## config.mk

```make
export PLATFORM = ihp-sg13g2
export DESIGN_NAME = fb_sram_port
export DESIGN_NICKNAME = d
export VERILOG_FILES = /design/src/rtl/fb_pkg.sv /design/src/rtl/fb_req_slot.sv /design/src/rtl/fb_sram_port.sv
export SDC_FILE = /design/constraint.sdc
export NUM_CORES = 1
export LEC_CHECK = 0
export BUFFER_PORTS_ARGS = -buffer_cell sg13g2_buf_4
export CORE_UTILIZATION = 55
export CTS_BUF_LIST = sg13g2_buf_4
export DETAILED_ROUTE_END_ITERATION = 12
export GPL_TIMING_DRIVEN = 0
export HOLD_SLACK_MARGIN = 0.02
export PLACE_DENSITY = 0.84
export SLEW_MARGIN = 20
export SYNTH_ARGS = -nofsm -noshare
export SYNTH_HDL_FRONTEND = slang
export SYNTH_SLANG_ARGS = --single-unit
```

## constraint.sdc

```tcl
create_clock -name clk -period 1.43 [get_ports clk]
set_clock_uncertainty 0.05 [all_clocks]
set_input_delay 0.286 -clock clk [delete_from_list [all_inputs] [get_ports clk]]
set_output_delay 0.286 -clock clk [all_outputs]
set_load 0.03 [all_outputs]
```

## src/rtl/fb_pkg.sv

```systemverilog
// -----------------------------------------------------------------------------
// fb_pkg -- shared definitions for the frame-buffer SRAM port.
//
// Contents:
//   FB_PIX_W     default pixel address width (one frame buffer half)
//   FB_WAIT_MAX  default number of SRAM wait cycles before an access is aborted
//   fb_state_e   access FSM states
//   rgb24_t      packed 24-bit pixel, r in the upper byte
// -----------------------------------------------------------------------------
package fb_pkg;

  localparam int FB_PIX_W    = 19;
  localparam int FB_WAIT_MAX = 15;

  typedef enum logic [1:0] {
    ST_IDLE  = 2'd0,
    ST_WRITE = 2'd1,
    ST_READ  = 2'd2,
    ST_SWAP  = 2'd3
  } fb_state_e;

  typedef struct packed {
    logic [7:0] r;
    logic [7:0] g;
    logic [7:0] b;
  } rgb24_t;

endpackage : fb_pkg

```

## src/rtl/fb_req_slot.sv

```systemverilog
// -----------------------------------------------------------------------------
// fb_req_slot -- one-deep pending-request holder.
//
// A request pulse is captured together with its payload. The slot stays full
// until the consumer takes it. A request that arrives while the slot is full
// and not being taken in the same cycle is dropped and flagged on o_drop.
// A request coinciding with a take refills the slot, so back-to-back pulses
// are never lost just because the consumer was emptying the slot that cycle.
//
// Ports:
//   clk, rst_n  clock, asynchronous active-low reset
//   i_req       request pulse
//   i_data      payload sampled with i_req
//   i_take      consumer removes the held request this cycle
//   o_valid     slot holds a request
//   o_data      held payload
//   o_drop      request lost because the slot was full (combinational)
// -----------------------------------------------------------------------------
module fb_req_slot #(
  parameter int W = 1
) (
  input  logic         clk,
  input  logic         rst_n,
  input  logic         i_req,
  input  logic [W-1:0] i_data,
  input  logic         i_take,
  output logic         o_valid,
  output logic [W-1:0] o_data,
  output logic         o_drop
);

  logic         r_valid;
  logic [W-1:0] r_data;

  // NOTE: sequential state uses non-blocking assignments only, so every
  // register samples the pre-edge values of its neighbours.
  always_ff @(posedge clk or negedge rst_n) begin
    if (!rst_n) begin
      r_valid <= 1'b0;
      r_data  <= '0;
    end else if (i_req && (!r_valid || i_take)) begin
      r_valid <= 1'b1;
      r_data  <= i_data;
    end else if (i_take) begin
      r_valid <= 1'b0;
    end
  end

  assign o_valid = r_valid;
  assign o_data  = r_data;
  assign o_drop  = i_req && r_valid && !i_take;

endmodule : fb_req_slot

```

## src/rtl/fb_sram_port.sv

```systemverilog
// -----------------------------------------------------------------------------
// fb_sram_port -- serialises alpha-blender pixel reads/writes and end-of-frame
// buffer swaps onto a single SRAM port with ack handshake and wait timeout.
//
// Optional feature: define FB_DOUBLE_BUFFER_EN to enable double buffering.
// buf_sel then toggles on every swap and selects the half the blender works
// on (the display scans the opposite half). Without it buf_sel is tied to 0
// and a swap only pulses swap_done.
//
// Ports:
//   clk, reset                  clock, asynchronous active-low reset
//   pixel_number [PIX_W-1:0]    pixel address for read/write requests
//   read, write                 request pulses from the blender
//   write_r/g/b                 pixel to store
//   read_r/g/b, read_valid      fetched pixel and its one-cycle strobe
//   o_frame_ready               end-of-frame pulse from the blender
//   swap_done                   one-cycle strobe when the swap completes
//   sram_addr [PIX_W:0]         {buf_sel, pixel}
//   sram_wdata, sram_rdata      24-bit {r,g,b}
//   sram_we, sram_oe, sram_ack  SRAM strobes and completion
//   busy                        FSM not idle
//   err                         sticky: dropped request or access timeout
//
// Service order is write > read > swap, so a read of a pixel always observes
// a write to it captured no later, and a swap waits until both slots drain.
// -----------------------------------------------------------------------------
module fb_sram_port
  import fb_pkg::*;
#(
  parameter int PIX_W    = FB_PIX_W,
  parameter int WAIT_MAX = FB_WAIT_MAX
) (
  input  logic             clk,
  input  logic             reset,
  input  logic [PIX_W-1:0] pixel_number,
  input  logic             read,
  input  logic             write,
  input  logic [7:0]       write_r,
  input  logic [7:0]       write_g,
  input  logic [7:0]       write_b,
  output logic [7:0]       read_r,
  output logic [7:0]       read_g,
  output logic [7:0]       read_b,
  output logic             read_valid,
  input  logic             o_frame_ready,
  output logic             swap_done,
  output logic [PIX_W:0]   sram_addr,
  output logic [23:0]      sram_wdata,
  input  logic [23:0]      sram_rdata,
  output logic             sram_we,
  output logic             sram_oe,
  input  logic             sram_ack,
  output logic             busy,
  output logic             err
);

  localparam int                CNT_W     = $clog2(WAIT_MAX + 1);
  localparam logic [CNT_W-1:0]  WAIT_LAST = CNT_W'(WAIT_MAX - 1);
  localparam int                WR_W      = PIX_W + 24;

  fb_state_e          r_state;
  fb_state_e          w_next;
  logic [CNT_W-1:0]   r_wait;
  logic [PIX_W:0]     r_addr;
  rgb24_t             r_wdata;
  rgb24_t             r_rd_pix;
  logic               r_read_valid;
  logic               r_err;
  logic               w_buf_sel;

  // ---------------------------------------------------------------------------
  // Pending-request slots
  // ---------------------------------------------------------------------------
  rgb24_t             w_wr_pix;
  logic               w_wr_valid, w_wr_take, w_wr_drop;
  logic [WR_W-1:0]    w_wr_data;
  logic               w_rd_valid, w_rd_take, w_rd_drop;
  logic [PIX_W-1:0]   w_rd_addr;
  logic               w_fr_valid, w_fr_take, w_fr_drop;
  logic [0:0]         w_fr_mark;

  assign w_wr_pix = {write_r, write_g, write_b};

  fb_req_slot #(.W(WR_W)) u_wr_slot (
    .clk     (clk),
    .rst_n   (reset),
    .i_req   (write),
    .i_data  ({pixel_number, w_wr_pix}),
    .i_take  (w_wr_take),
    .o_valid (w_wr_valid),
    .o_data  (w_wr_data),
    .o_drop  (w_wr_drop)
  );

  fb_req_slot #(.W(PIX_W)) u_rd_slot (
    .clk     (clk),
    .rst_n   (reset),
    .i_req   (read),
    .i_data  (pixel_number),
    .i_take  (w_rd_take),
    .o_valid (w_rd_valid),
    .o_data  (w_rd_addr),
    .o_drop  (w_rd_drop)
  );

  // The frame slot has no payload; it carries a constant marker bit.
  fb_req_slot #(.W(1)) u_fr_slot (
    .clk     (clk),
    .rst_n   (reset),
    .i_req   (o_frame_ready),
    .i_data  (1'b1),
    .i_take  (w_fr_take),
    .o_valid (w_fr_valid),
    .o_data  (w_fr_mark),
    .o_drop  (w_fr_drop)
  );

  // ---------------------------------------------------------------------------
  // Access FSM
  // ---------------------------------------------------------------------------
  logic w_active;
  logic w_expire;
  logic w_done;

  assign w_active = (r_state == ST_WRITE) || (r_state == ST_READ);
  assign w_expire = (r_wait == WAIT_LAST);
  assign w_done   = sram_ack || w_expire;

  // NOTE: every signal written here gets a default first, so no path leaves
  // one unassigned and no latch is inferred.
  always_comb begin
    w_next    = r_state;
    w_wr_take = 1'b0;
    w_rd_take = 1'b0;
    w_fr_take = 1'b0;
    case (r_state)
      ST_IDLE: begin
        if (w_wr_valid) begin
          w_next    = ST_WRITE;
          w_wr_take = 1'b1;
        end else if (w_rd_valid) begin
          w_next    = ST_READ;
          w_rd_take = 1'b1;
        end else if (w_fr_valid && w_fr_mark[0]) begin
          w_next    = ST_SWAP;
          w_fr_take = 1'b1;
        end
      end
      ST_WRITE, ST_READ: begin
        if (w_done) w_next = ST_IDLE;
      end
      ST_SWAP: w_next = ST_IDLE;
      default: w_next = ST_IDLE;
    endcase
  end

  // NOTE: the state register resets asynchronously, so sram_we/sram_oe,
  // decoded from it, fall the moment reset goes low.
  always_ff @(posedge clk or negedge reset) begin
    if (!reset) begin
      r_state <= ST_IDLE;
      r_wait  <= '0;
    end else begin
      r_state <= w_next;
      if (w_active && !w_done) r_wait <= r_wait + CNT_W'(1);
      else                     r_wait <= '0;
    end
  end

  // Address and data are frozen when an access is launched and held for the
  // whole WRITE/READ state.
  always_ff @(posedge clk or negedge reset) begin
    if (!reset) begin
      r_addr  <= '0;
      r_wdata <= '0;
    end else if (w_wr_take) begin
      r_addr  <= {w_buf_sel, w_wr_data[WR_W-1:24]};
      r_wdata <= w_wr_data[23:0];
    end else if (w_rd_take) begin
      r_addr  <= {w_buf_sel, w_rd_addr};
    end
  end

  // Read return: a timed-out read still completes, with a zero pixel.
  always_ff @(posedge clk or negedge reset) begin
    if (!reset) begin
      r_rd_pix     <= '0;
      r_read_valid <= 1'b0;
    end else if ((r_state == ST_READ) && sram_ack) begin
      r_rd_pix     <= sram_rdata;
      r_read_valid <= 1'b1;
    end else if ((r_state == ST_READ) && w_expire) begin
      r_rd_pix     <= '0;
      r_read_valid <= 1'b1;
    end else begin
      r_read_valid <= 1'b0;
    end
  end

  always_ff @(posedge clk or negedge reset) begin
    if (!reset) begin
      r_err <= 1'b0;
    end else if (w_wr_drop || w_rd_drop || w_fr_drop ||
                 (w_active && w_expire && !sram_ack)) begin
      r_err <= 1'b1;
    end
  end

`ifdef FB_DOUBLE_BUFFER_EN
  logic r_buf_sel;

  always_ff @(posedge clk or negedge reset) begin
    if (!reset)                   r_buf_sel <= 1'b0;
    else if (r_state == ST_SWAP)  r_buf_sel <= ~r_buf_sel;
  end

  assign w_buf_sel = r_buf_sel;
`else
  assign w_buf_sel = 1'b0;
`endif

  // ---------------------------------------------------------------------------
  // Outputs. read_valid is only ever high in the first IDLE cycle after READ,
  // and swap_done only in SWAP, so the two strobes can never coincide.
  // ---------------------------------------------------------------------------
  assign sram_we    = (r_state == ST_WRITE);
  assign sram_oe    = (r_state == ST_READ);
  assign sram_addr  = r_addr;
  assign sram_wdata = r_wdata;
  assign read_r     = r_rd_pix.r;
  assign read_g     = r_rd_pix.g;
  assign read_b     = r_rd_pix.b;
  assign read_valid = r_read_valid;
  assign swap_done  = (r_state == ST_SWAP);
  assign busy       = (r_state != ST_IDLE);
  assign err        = r_err;

endmodule : fb_sram_port

```

==> impl_results.md, run 1 <==
- Status: finished with violations
- Failing checks: max-fanout violations
- FF+latch count, synth: 141
- DR iter-0 viols: 179
- Initial Util: 55.90%
- Sequential Power Share: 52.4%
- Setup crit start kind: register
- Placed insts: 574
- Pre-CTS setup slack: -0.2202 ns
- Finished Cell Area: 14400 um^2
- CTS tree: built
- Antenna violations before repair: 0
- DIE AREA: 29940 um^2
- Slew Limit Fails: 0
- Switching Share: 24.80%
- Mean Syn Cell Area: 27.01 um^2
- Clk buf depth: 3
- Crit path cell chain: buf_4 -> nor2_1 -> nand2_1 -> buf_8 -> buf_8 -> buf_4 -> buf_4 -> buf_4 -> mux2_1
- Total of max-cap violations: 0
- Nets: 742
- Area Growth Syn to Fin: 37.40%
- Post-layout util: 76.81%
- Final hold vios: 0
- Fin crit share: 93.32%
- Max-fanout violation count: 1
- # IOs: 147
- DRC Markers: 0
- Remaining Overflow, GRT: 0
- Layout Cells excl Fill: 680
- Largest net degree at the start of global routing: 17
- WL final: 21.01 mm
- PwrDens: 1142 nW/um^2
- Bufs and invs on worst path: 6
- RSZ-0062 raised after global routing: no
- GRT busiest layer: Metal2
- PortBufs: 145
- Max incr delay on CP: 0.18 ns
- Worst rel slew slack: 90.06%
- First-pass GRT wire length: 31.29 mm
- Finish-stage setup viols: 0
- Post-Syn Instances: 388
- Synthesized area: 10480 um^2
- Ys Warns: 1
- Leak: 415.4 nW
- Placer Congestion: 0.5502
- Clock latency on the worst-skew pair: 0.38 ns
- Logic pwr share: 33.4%
- Largest delay contributor family on the critical path: buffers and inverters
- Cts bufs inserted: 49
- Avg Vias per Cell: 5.779
- Worst-Margin Slew: 0.2493 ns
- Hold path start: pixel_number[18]
- Die X: 173.0 um
- Worst Setup SP: r_state[1]
- Post-DP HPWL: 15.56 mm
- Kind of critical path: reg -> reg
- N_taps: 0
- FP Rows: 36
- Setup TNS Final: 0 ns
- Fmax: 0.7494 GHz
- Worst path required time: 1.64 ns
- Layout cell share with drive strength beyond 1: 33.97%
- Internal: 0.01236 W
- Metal4 Usage GRT: 0%
- Final WS setup: 0.09553 ns
- ANT nets after route: 0
- Placed Instance Area: 12880 um^2
- Clock root buffer: buf_4
- Core ar.: 18750 um^2
- Hold Crit Class: in -> reg
- Critical path's slowest cell: dfrbpq_1
- Psw: 0.004076 W
- Clock power frac: 14.2%
- Worst Path Max Fanout: 8
- Sequential cell area fraction in the yosys report: 65.91%
- Vias: 3930
- Wire per inst: 30.90 um
- Mapped Nets: 461
- DRT Pass-1 Iters: 4
- # diodes: 0
- CP Capture Type: register
- Critical Path AT: 1.54 ns
- Metal3 GRT Util: 15.24%
- Die H: 173.0 um
- FF-to-FF Start: r_state[1]
- Clock transition at path regs: 0.04 ns
- Vias in the first global route: 4234
- Fin crit period: 1.334 ns
- H-tree levels: 5
- Total track usage: 9.171%
- Sink Count: 141
- VDD IR max: 0.01254 V
- Global-route Metal2 utilization: 22.19%
- Library cells used by synthesis: 25
- Crit-path most repeated cell: buf_4
sequential cells by signal, indices dropped and copies added (netlist names):
name               count
read_b                 8
u_rd_slot.o_data      19
read_r                 8
read_valid             1
u_fr_slot.o_data       1
r_state                2
u_wr_slot.o_valid      1
r_wait                 4
sram_wdata            24
u_rd_slot.o_valid      1
u_fr_slot.o_valid      1
read_g                 8
err                    1
u_wr_slot.o_data      43
sram_addr             19
Yosys cell counts, drive strengths merged:
cell type  count  area, um^2
dfrbpq       141        6907
tielo          1       7.258
nand3b         3       38.10
a21oi          3       27.22
xor2           1       14.52
inv            9       48.99
xnor2          1       14.52
nand4          1       10.89
and2          25       226.8
a221oi         2       29.03
mux2         124        2250
nor2           6       47.17
nand3          3       27.22
nand2          5       39.92
buf           22       313.9
o21ai          5       45.36
a21o          27       342.9
nor3           2       25.40
nand2b         7       63.50
power groups by stage:
stage | clock network [W] | registers (W) | logic [W]
finish | 0.00234 | 0.00862 | 0.00548
global route | 0.00254 | 0.00876 | 0.00584
CTS | 0.00233 | 0.00863 | 0.00539
detailed placement | 0 | 0.00867 | 0.00534
global placement | 0 | 0.00859 | 0.00509
floorplan | 0 | 0.00927 | 0.00262
what timing repair did:
action                                  in CTS  in global routing
pin swaps                                    0                  3
resized for setup                            8                 13
hold buffers                                 3                 35
setup buffers                                0                  6
endpoints found under the hold margin        3                 38
endpoints found under the setup margin      24                 82
routing by layer:
metal | wire [um] | up-vias
Metal5 | 0 | -
Metal4 | 218 | 0
Metal3 | 9507 | 43
Metal2 | 11290 | 1845
Metal1 | - | 2042
logic make-up (layout without fill, tap and decap cells):
group	count (synthesis)	in the layout	synth area share, %
AOI/OAI and AO/OA	37	37	4.242
other	1	1	0.06925
and+or+nand+nor	52	52	4.571
muxes	124	124	21.47
buffers and inverters	31	323	3.463
DFF	141	141	65.91
xor gates and xnor gates	2	2	0.2770
layout make-up:
| type | instances | area [um^2] |
|---|---|---|
| plain buffers | 22 | 323.0 |
| clock buffers | 49 | 711.2 |
| clock inverters | 13 | 70.76 |
| fillers | 683 | 4347 |
| inverters | 9 | 50.80 |
| multi-input cells | 215 | 3208 |
| flip-flops and latches | 141 | 6907 |
| tie cells | 1 | 7.258 |
| repair buffers | 230 | 3121 |
worst reg2reg max path: stages (launching register included):
cell and delay (ns):
dfrbpq_1 0.18, buf_4 0.09, nor2_1 0.13, nand2_1 0.11, buf_8 0.11, buf_8 0.08, buf_4 0.10, buf_4 0.10
buf_4 0.11, mux2_1 0.15
layout by cell type, fill, tap and decap left out:
cell type,instances
inv_1,21
tielo,1
and2_1,25
nor2_2,1
nand2_1,4
nand2b_2,1
buf_1,37
nand4_1,1
buf_4,210
buf_8,5
nor3_1,1
a221oi_1,2
nand2b_1,6
o21ai_1,5
inv_2,1
nand2_2,1
a21oi_1,3
a21o_1,27
dfrbpq_1,141
buf_2,11
dlygate4sd3_1,38
xor2_1,1
nor3_2,1
mux2_1,124
xnor2_1,1
nand3b_1,3
nor2_1,5
nand3_1,3
path summary, 6_finish.rpt:
kind / cells after the start / slack (ns) / to
worst max-delay path: 9 / 0.1 / sram_wdata[11]
worst min-delay path: 2 / 0.05 / u_rd_slot.o_data[18]
worst max register to register: 9 / 0.1 / sram_wdata[11]
worst min register to register: 1 / 0.26 / read_r[5]
max in group asynchronous: 5 / 0.51 / read_b[7]
min in group asynchronous: 2 / 0.19 / u_wr_slot.o_data[27]
per-stage QoR:
stage	hold WS [ns]	total power, W
floorplan	0.2365	0.01189
global route	0.02006	0.01715
detailed placement	0.2541	0.01401
CTS	0.02855	0.01635
finish	0.04564	0.01644
global placement	0.2478	0.01368
Note: power is estimated with default switching activity, not from simulation.
==> inputs of run 2 (changes only) <==
--- a/config.mk
+++ b/config.mk
@@ -6,12 +6,11 @@
 export NUM_CORES = 1
 export LEC_CHECK = 0
 export BUFFER_PORTS_ARGS = -buffer_cell sg13g2_buf_4
-export CORE_UTILIZATION = 55
+export CORE_UTILIZATION = 36
 export CTS_BUF_LIST = sg13g2_buf_4
 export DETAILED_ROUTE_END_ITERATION = 12
 export GPL_TIMING_DRIVEN = 0
 export HOLD_SLACK_MARGIN = 0.02
-export PLACE_DENSITY = 0.84
 export SLEW_MARGIN = 20
 export SYNTH_ARGS = -nofsm -noshare
 export SYNTH_HDL_FRONTEND = slang
==> impl_results.md, run 2 (same netlist as run 1, synthesis figures left out) <==
- Critical path's slowest cell: dfrbpq_1
- Critical Path AT: 0.99 ns (-0.55 ns)
- Max incr delay on CP: 0.17 ns (about the same)
- # IOs: 147 (unchanged)
- Worst-Margin Slew: 0.2443 ns (-0.005033 ns)
- Setup TNS Final: 0 ns (unchanged)
- Layout Cells excl Fill: 687 (+1.0%)
- Total track usage: 6.775% (-2.4 points)
- Most frequent cells in the layout: 211 x buf_4, 141 x dfrbpq_1, 124 x mux2_1
- Remaining Overflow, GRT: 0 (unchanged)
- Final Total Pwr: 0.01631 W (-0.78%)
- Final hold vios: 0 (unchanged)
- Fin crit share: 92.97% (-0.35 points)
- Fin crit period: 1.329 ns (-0.004979 ns)
- VDD IR max: 0.01612 V (+29%)
- # diodes: 0 (unchanged)
- Nets: 749 (+0.94%)
- CP Capture Type: output pin
- Layout cell share with drive strength beyond 1: 33.62% (-0.35 points)
- WL final: 20.97 mm (-0.21%)
- DRT Pass-1 Iters: 4 (unchanged)
- Commonest non-fill, non-tap cell in the layout: buf_4
- RSZ-0062 raised after global routing: no
- Vias: 3804 (-3.2%)
- Max reg flops: 43 (unchanged)
- CTS tree: built
- Total of max-cap violations: 0 (unchanged)
- Setup crit start kind: register
- Placer Congestion: 0.5470 (-0.58%)
- DRC Markers: 0 (unchanged)
- Filler Cells Inserted: 1483 (+120%)
- Core ar.: 28260 um^2 (+51%)
- Cts bufs inserted: 49 (unchanged)
- Bufs and invs on worst path: 3 (-3)
- Area Growth Syn to Fin: 38.50%
- ANT nets after route: 0 (unchanged)
- PortBufs: 145 (unchanged)
- FF-to-FF Start: r_state[1]
- PwrDens: 1124 nW/um^2 (-1.6%)
- Clock latency on the worst-skew pair: 0.39 ns (about the same)
- Post-DP HPWL: 15.78 mm (+1.4%)
- Worst Hold Slack: 0.05450 ns (+0.008863 ns)
- Largest delay contributor family on the critical path: buffers and inverters
- Finish-stage setup viols: 0 (unchanged)
- Status: finished with violations
- Largest net degree at the start of global routing: 17 (unchanged)
- Die X: 205.6 um (+19%)
- Failing checks: max-fanout violations
- Crit path cell chain: buf_4 -> nand2b_1 -> inv_2 -> buf_4
- Avg Vias per Cell: 5.537 (-4.2%)
- Worst path required time: 1.09 ns (-0.55 ns)
- DIE AREA: 42280 um^2 (+41%)
- Clock transition at path regs: 0.04 ns (about the same)
- Slew Limit Fails: 0 (unchanged)
- Fmax: 0.7522 GHz (+0.37%)
- H-tree levels: 5 (unchanged)
- FP Rows: 44 (+22%)
- Worst Path Max Fanout: 8 (unchanged)
- Clk buf depth: 3 (unchanged)
- Worst Setup SP: r_state[0]
- Kind of critical path: reg -> out
- Worst rel slew slack: 90.26% (+0.20 points)
- First-pass GRT wire length: 31.90 mm (+2.0%)
- N_taps: 0 (unchanged)
- Sink Count: 141 (unchanged)
- Leak: 991.5 nW (+140%)
- DR iter-0 viols: 134 (-25%)
- Hold Crit Class: in -> reg
- Vias in the first global route: 4366 (+3.1%)
- Max-fanout violation count: 1 (unchanged)
- Antenna violations before repair: 0 (unchanged)
- Wire per inst: 30.52 um (-1.2%)
- Placed insts: 574 (unchanged)
- Die H: 205.6 um (+19%)
- Hold path start: write_b[6]
- Initial Util: 37.08% (-19 points)
- Crit-path most repeated cell: buf_4
- Clock root buffer: buf_4
## run 2: layout make-up
class	count	area [um^2]	share of cell area, %
multi-input combinational	215	3202	22.06
inverter	9	50.80	0.3500
timing repair buffer	237	3251	22.40
buffer	22	313.9	2.162
tie	1	7.258	0.05000
sequential	141	6907	47.59
clock inverter	13	70.76	0.4875
clock buffer	49	711.2	4.900
## run 2: what timing repair did
action	in CTS	in global routing
pin swaps	0	3
endpoints found under the hold margin	39	20
endpoints found under the setup margin	28	77
gates resized for setup	9	11
setup buffers	0	6
hold buffers	33	12
## run 2: path summary, 6_finish.rpt
path                       slack (ns)  cells past startpoint                   to
setup / recovery                 0.10                      4              sram_oe
hold / removal                   0.05                      2  u_wr_slot.o_data[6]
setup reg to reg                 0.10                      9       sram_wdata[14]
hold reg to reg                  0.26                      1            read_g[2]
max in group asynchronous        0.40                      5  u_rd_slot.o_data[1]
min in group asynchronous        0.37                      3         sram_addr[4]
## run 2: routing by layer
layer	track usage [%]	vias up	routed length, um
Metal1	-	2056	-
Metal2	15.40	1739	10700
Metal3	11.81	9	10150
Metal4	0.2208	0	120
Metal5	0	-	0
## run 2: where the power goes
part / switching, W / internal, W
combinational: 0.00227 / 0.00315
clock: 0.00103 / 0.00128
sequential: 0.000651 / 0.00794
## run 2: stage by stage
step | setup WS, ns | util [%] | area, um^2
floorplan | 0.3509 | - | 10480
global placement | -0.06716 | 44.53 | 12580
detailed placement | -0.2969 | 45.58 | 12880
CTS | 0.02002 | 50.34 | 14230
global route | 0.001383 | 51.36 | 14520
finish | 0.1005 | 51.36 | 14520
## run 2: worst reg2reg max path: stages (launching register included)
cell and delay (ns):
dfrbpq_1 0.18, buf_4 0.10, nor2_1 0.07, nand2_1 0.05
buf_4 0.13, buf_8 0.09, buf_4 0.12, buf_4 0.12
buf_4 0.13, mux2_1 0.17
==> inputs of run 3 (changes only) <==
--- a/config.mk
+++ b/config.mk
@@ -14,4 +14,5 @@
 export SLEW_MARGIN = 20
 export SYNTH_ARGS = -nofsm -noshare
 export SYNTH_HDL_FRONTEND = slang
+export SYNTH_HIERARCHICAL = 1
 export SYNTH_SLANG_ARGS = --single-unit
==> impl_results.md, run 3 <==
- Total track usage: 6.892% (+0.12 points)
- Metal3 GRT Util: 10.93% (-0.88 points)
- Placed Instance Area: 13690 um^2 (+6.3%)
- Most frequent cells in the layout: 196 x buf_4, 138 x dfrbpq_1, 132 x mux2_1
- Sink Count: 141 (unchanged)
- Finish-stage setup viols: 0 (unchanged)
- Vias in the first global route: 4542 (+4.0%)
- Cell with the most instances after synthesis: dfrbpq_1
- Hold Crit Depth: 4 (+2)
- R2R depth: 12 (+3)
- DRC Markers: 0 (unchanged)
- DR iter-0 viols: 135 (+0.75%)
- Clock transition at path regs: 0.04 ns (about the same)
- Pre-CTS setup slack: -0.6301 ns (-0.3332 ns)
- Final WS setup: 0.07643 ns (-0.02408 ns)
- CP Capture Type: register
- Antenna violations before repair: 0 (unchanged)
- N_taps: 0 (unchanged)
- Worst path required time: 1.65 ns (+0.56 ns)
- Wire per inst: 30.95 um (+1.4%)
- Initial Util: 36.73% (-0.36 points)
- Clock root buffer: buf_4
- Remaining Overflow, GRT: 0 (unchanged)
- Total of max-cap violations: 0 (unchanged)
- Largest net degree at the start of global routing: 17 (unchanged)
- Finished Cell Area: 15570 um^2 (+7.3%)
- Mapped Nets: 513 (+11%)
- Post-synth top cells: 141 x dfrbpq_1, 132 x mux2_1, 31 x inv_1
- Placer Congestion: 0.5648 (+3.3%)
- Crit path cell chain: nor2_2 -> buf_1 -> buf_2 -> inv_4 -> nor3_2 -> nand2b_2 -> nand2_2 -> buf_8 -> buf_16 -> buf_16 -> buf_8 -> mux2_1
- Post-DP HPWL: 17.46 mm (+11%)
- Slew Limit Fails: 0 (unchanged)
- Worst Path Max Fanout: 8 (unchanged)
- Library cells used by synthesis: 31 (+24%)
- Avg Vias per Cell: 5.563 (+0.47%)
- ANT nets after route: 0 (unchanged)
- Post-Syn Instances: 440 (+13%)
- First-pass GRT wire length: 34.32 mm (+7.6%)
- Vias: 4189 (+10%)
- WL final: 23.30 mm (+11%)
- VDD IR max: 0.02136 V (+32%)
- CTS tree: built
- Die H: 212.0 um (+3.1%)
- Critical path's slowest cell: dfrbpq_2
- FF+latch count, synth: 141 (unchanged)
- Ys Warns: 6 (+5)
- Worst-Margin Slew: 0.2581 ns (+0.01382 ns)
- Fin crit period: 1.354 ns (+0.02408 ns)
- Fin crit share: 94.66% (+1.7 points)
- Synth area leaders: dfrbpq_1 61%, mux2_1 21%, mux2_2 3.0%
- Clock latency on the worst-skew pair: 0.39 ns (about the same)
- # IOs: 147 (unchanged)
- # diodes: 0 (unchanged)
- Final hold vios: 0 (unchanged)
- GRT busiest layer: Metal2
- Area Growth Syn to Fin: 38.07%
- PortBufs: 144 (-0.69%)
- Max reg flops: 43 (unchanged)
- Setup crit start kind: register
- Fmax: 0.7388 GHz (-1.8%)
- Hold Crit Class: in -> reg
- Kind of critical path: reg -> reg
- Commonest non-fill, non-tap cell in the layout: buf_4
- Critical Path AT: 1.58 ns (+0.59 ns)
- DRT Pass-1 Iters: 6 (+2)
- Failing checks: max-fanout violations
- Worst rel slew slack: 89.71% (-0.55 points)
- FP Rows: 46 (+4.5%)
- Synthesized area: 11280 um^2 (+7.6%)
- DIE AREA: 44950 um^2 (+6.3%)
- Metal4 Usage GRT: 0% (-0.22 points)
- Leak: 1085 nW (+9.4%)
- Sequential cell area fraction in the yosys report: 61.24% (-4.7 points)
- Status: finished with violations
- RSZ-0062 raised after global routing: yes
- Yosys top cell by area: dfrbpq_1
- Clk buf depth: 3 (unchanged)
- H-tree levels: 5 (unchanged)
- Layout cell share with drive strength beyond 1: 34.66% (+1.0 points)
- Die X: 212.0 um (+3.1%)
- PwrDens: 1038 nW/um^2 (-7.6%)
- Cts bufs inserted: 49 (unchanged)
- Top cell type's share of synthesized area: 61.24% (-4.7 points)
- Global-route Metal2 utilization: 17.30% (+1.9 points)
- Nets: 815 (+8.8%)
- Synth Flop Type: dfrbpq_1
- Core ar.: 30710 um^2 (+8.7%)
- Max incr delay on CP: 0.21 ns (+0.04 ns)
- Mean Syn Cell Area: 25.64 um^2 (-5.1%)
- Max-fanout violation count: 1 (unchanged)
-- run 3: cell count changes in the layout (fill, tap and decap cells not counted), sizes merged, moves of 20 or more --
| cell | previous run | this run |
|---|---|---|
| a21o | 27 | 2 |
| and2 | 25 | 5 |
| inv | 22 | 45 |
| mux2 | 124 | 149 |
| nand2 | 5 | 33 |
| o21ai | 5 | 27 |
-- run 3: worst max-delay path: cells and delay by family (launching register included) --
| family | cells | cell delay, ns |
|---|---|---|
| muxes | 1 | 0.13 |
| buffers and inverters | 7 | 0.53 |
| and+or+nand+nor | 4 | 0.30 |
| DFF | 1 | 0.21 |
-- run 3: path summary, 6_finish.rpt --
kind / from / to / slack (ns)
setup / recovery: r_state[0] / u_rd_slot/o_data[8] / 0.08
hold / removal: sram_rdata[4] / read_b[4] / 0.09
setup reg to reg: r_state[0] / u_rd_slot/o_data[8] / 0.08
hold reg to reg: r_state[1] / r_state[0] / 0.25
max in group asynchronous: reset / sram_wdata[14] / 0.44
min in group asynchronous: reset / read_r[0] / 0.22
-- run 3: area by class of cell --
type	count	area, um^2
Clock buffer	49	711.2
Inverter	32	185.1
Multi-Input combinational cell	242	3598
Tie cell	2	14.52
Sequential cell	141	6913
Fill cell	1678	15140
Clock inverter	13	70.76
Buffer	23	593.3
Timing Repair Buffer	251	3489
-- run 3: cells by family (layout without fill, tap and decap cells) --
| kind of cell | after synthesis | after routing | share of synthesized area [%] |
|---|---|---|---|
| xor gates and xnor gates | 2 | 2 | 0.2574 |
| buffers and inverters | 55 | 368 | 6.804 |
| muxes | 149 | 149 | 24.24 |
| and+or+nand+nor | 57 | 57 | 4.439 |
| other | 2 | 2 | 0.1287 |
| DFF | 141 | 141 | 61.24 |
| AOI/OAI and AO/OA | 34 | 34 | 2.895 |
-- run 3: metal layers --
metal	routed length (um)	vias up	part of all wire (%)
Metal5	0	-	0
Metal4	116	0	0.50
Metal3	10130	23	43
Metal2	13050	1921	56
Metal1	-	2245	-
-- run 3: metrics by stage --
stage	utilization, %	hold WS [ns]	cells	TNS [ns]	total power (W)
5_1_grt	50.71	0.03106	753	-0.1026	0.01692
4_1_cts	48.71	0.02023	714	0	0.01611
3_3_place_gp	43.53	0.2533	584	-4.191	0.01329
6_report	50.71	0.09472	753	0	0.01617
2_1_floorplan	-	0.2455	440	0	0.01170
3_5_place_dp	44.57	0.2582	628	-27.26	0.01357
-- run 3: repair_timing --
| action | 4_1_cts | 5_1_grt |
|---|---|---|
| endpoints found under the setup margin | 82 | 59 |
| hold buffers | 21 | 25 |
| hold endpoints to repair | 22 | 39 |
| setup buffers | 3 | 14 |
| pin swaps | 2 | 4 |
| gates resized for setup | 28 | 14 |
-- run 3: power breakdown --
| part | switching [W] | internal (W) | total [W] |
|---|---|---|---|
| sequential | 0.000599 | 0.00759 | 0.00819 |
| combinational | 0.00221 | 0.00345 | 0.00566 |
| clock | 0.00105 | 0.00128 | 0.00233 |
| total | 0.00385 | 0.0123 | 0.0162 |
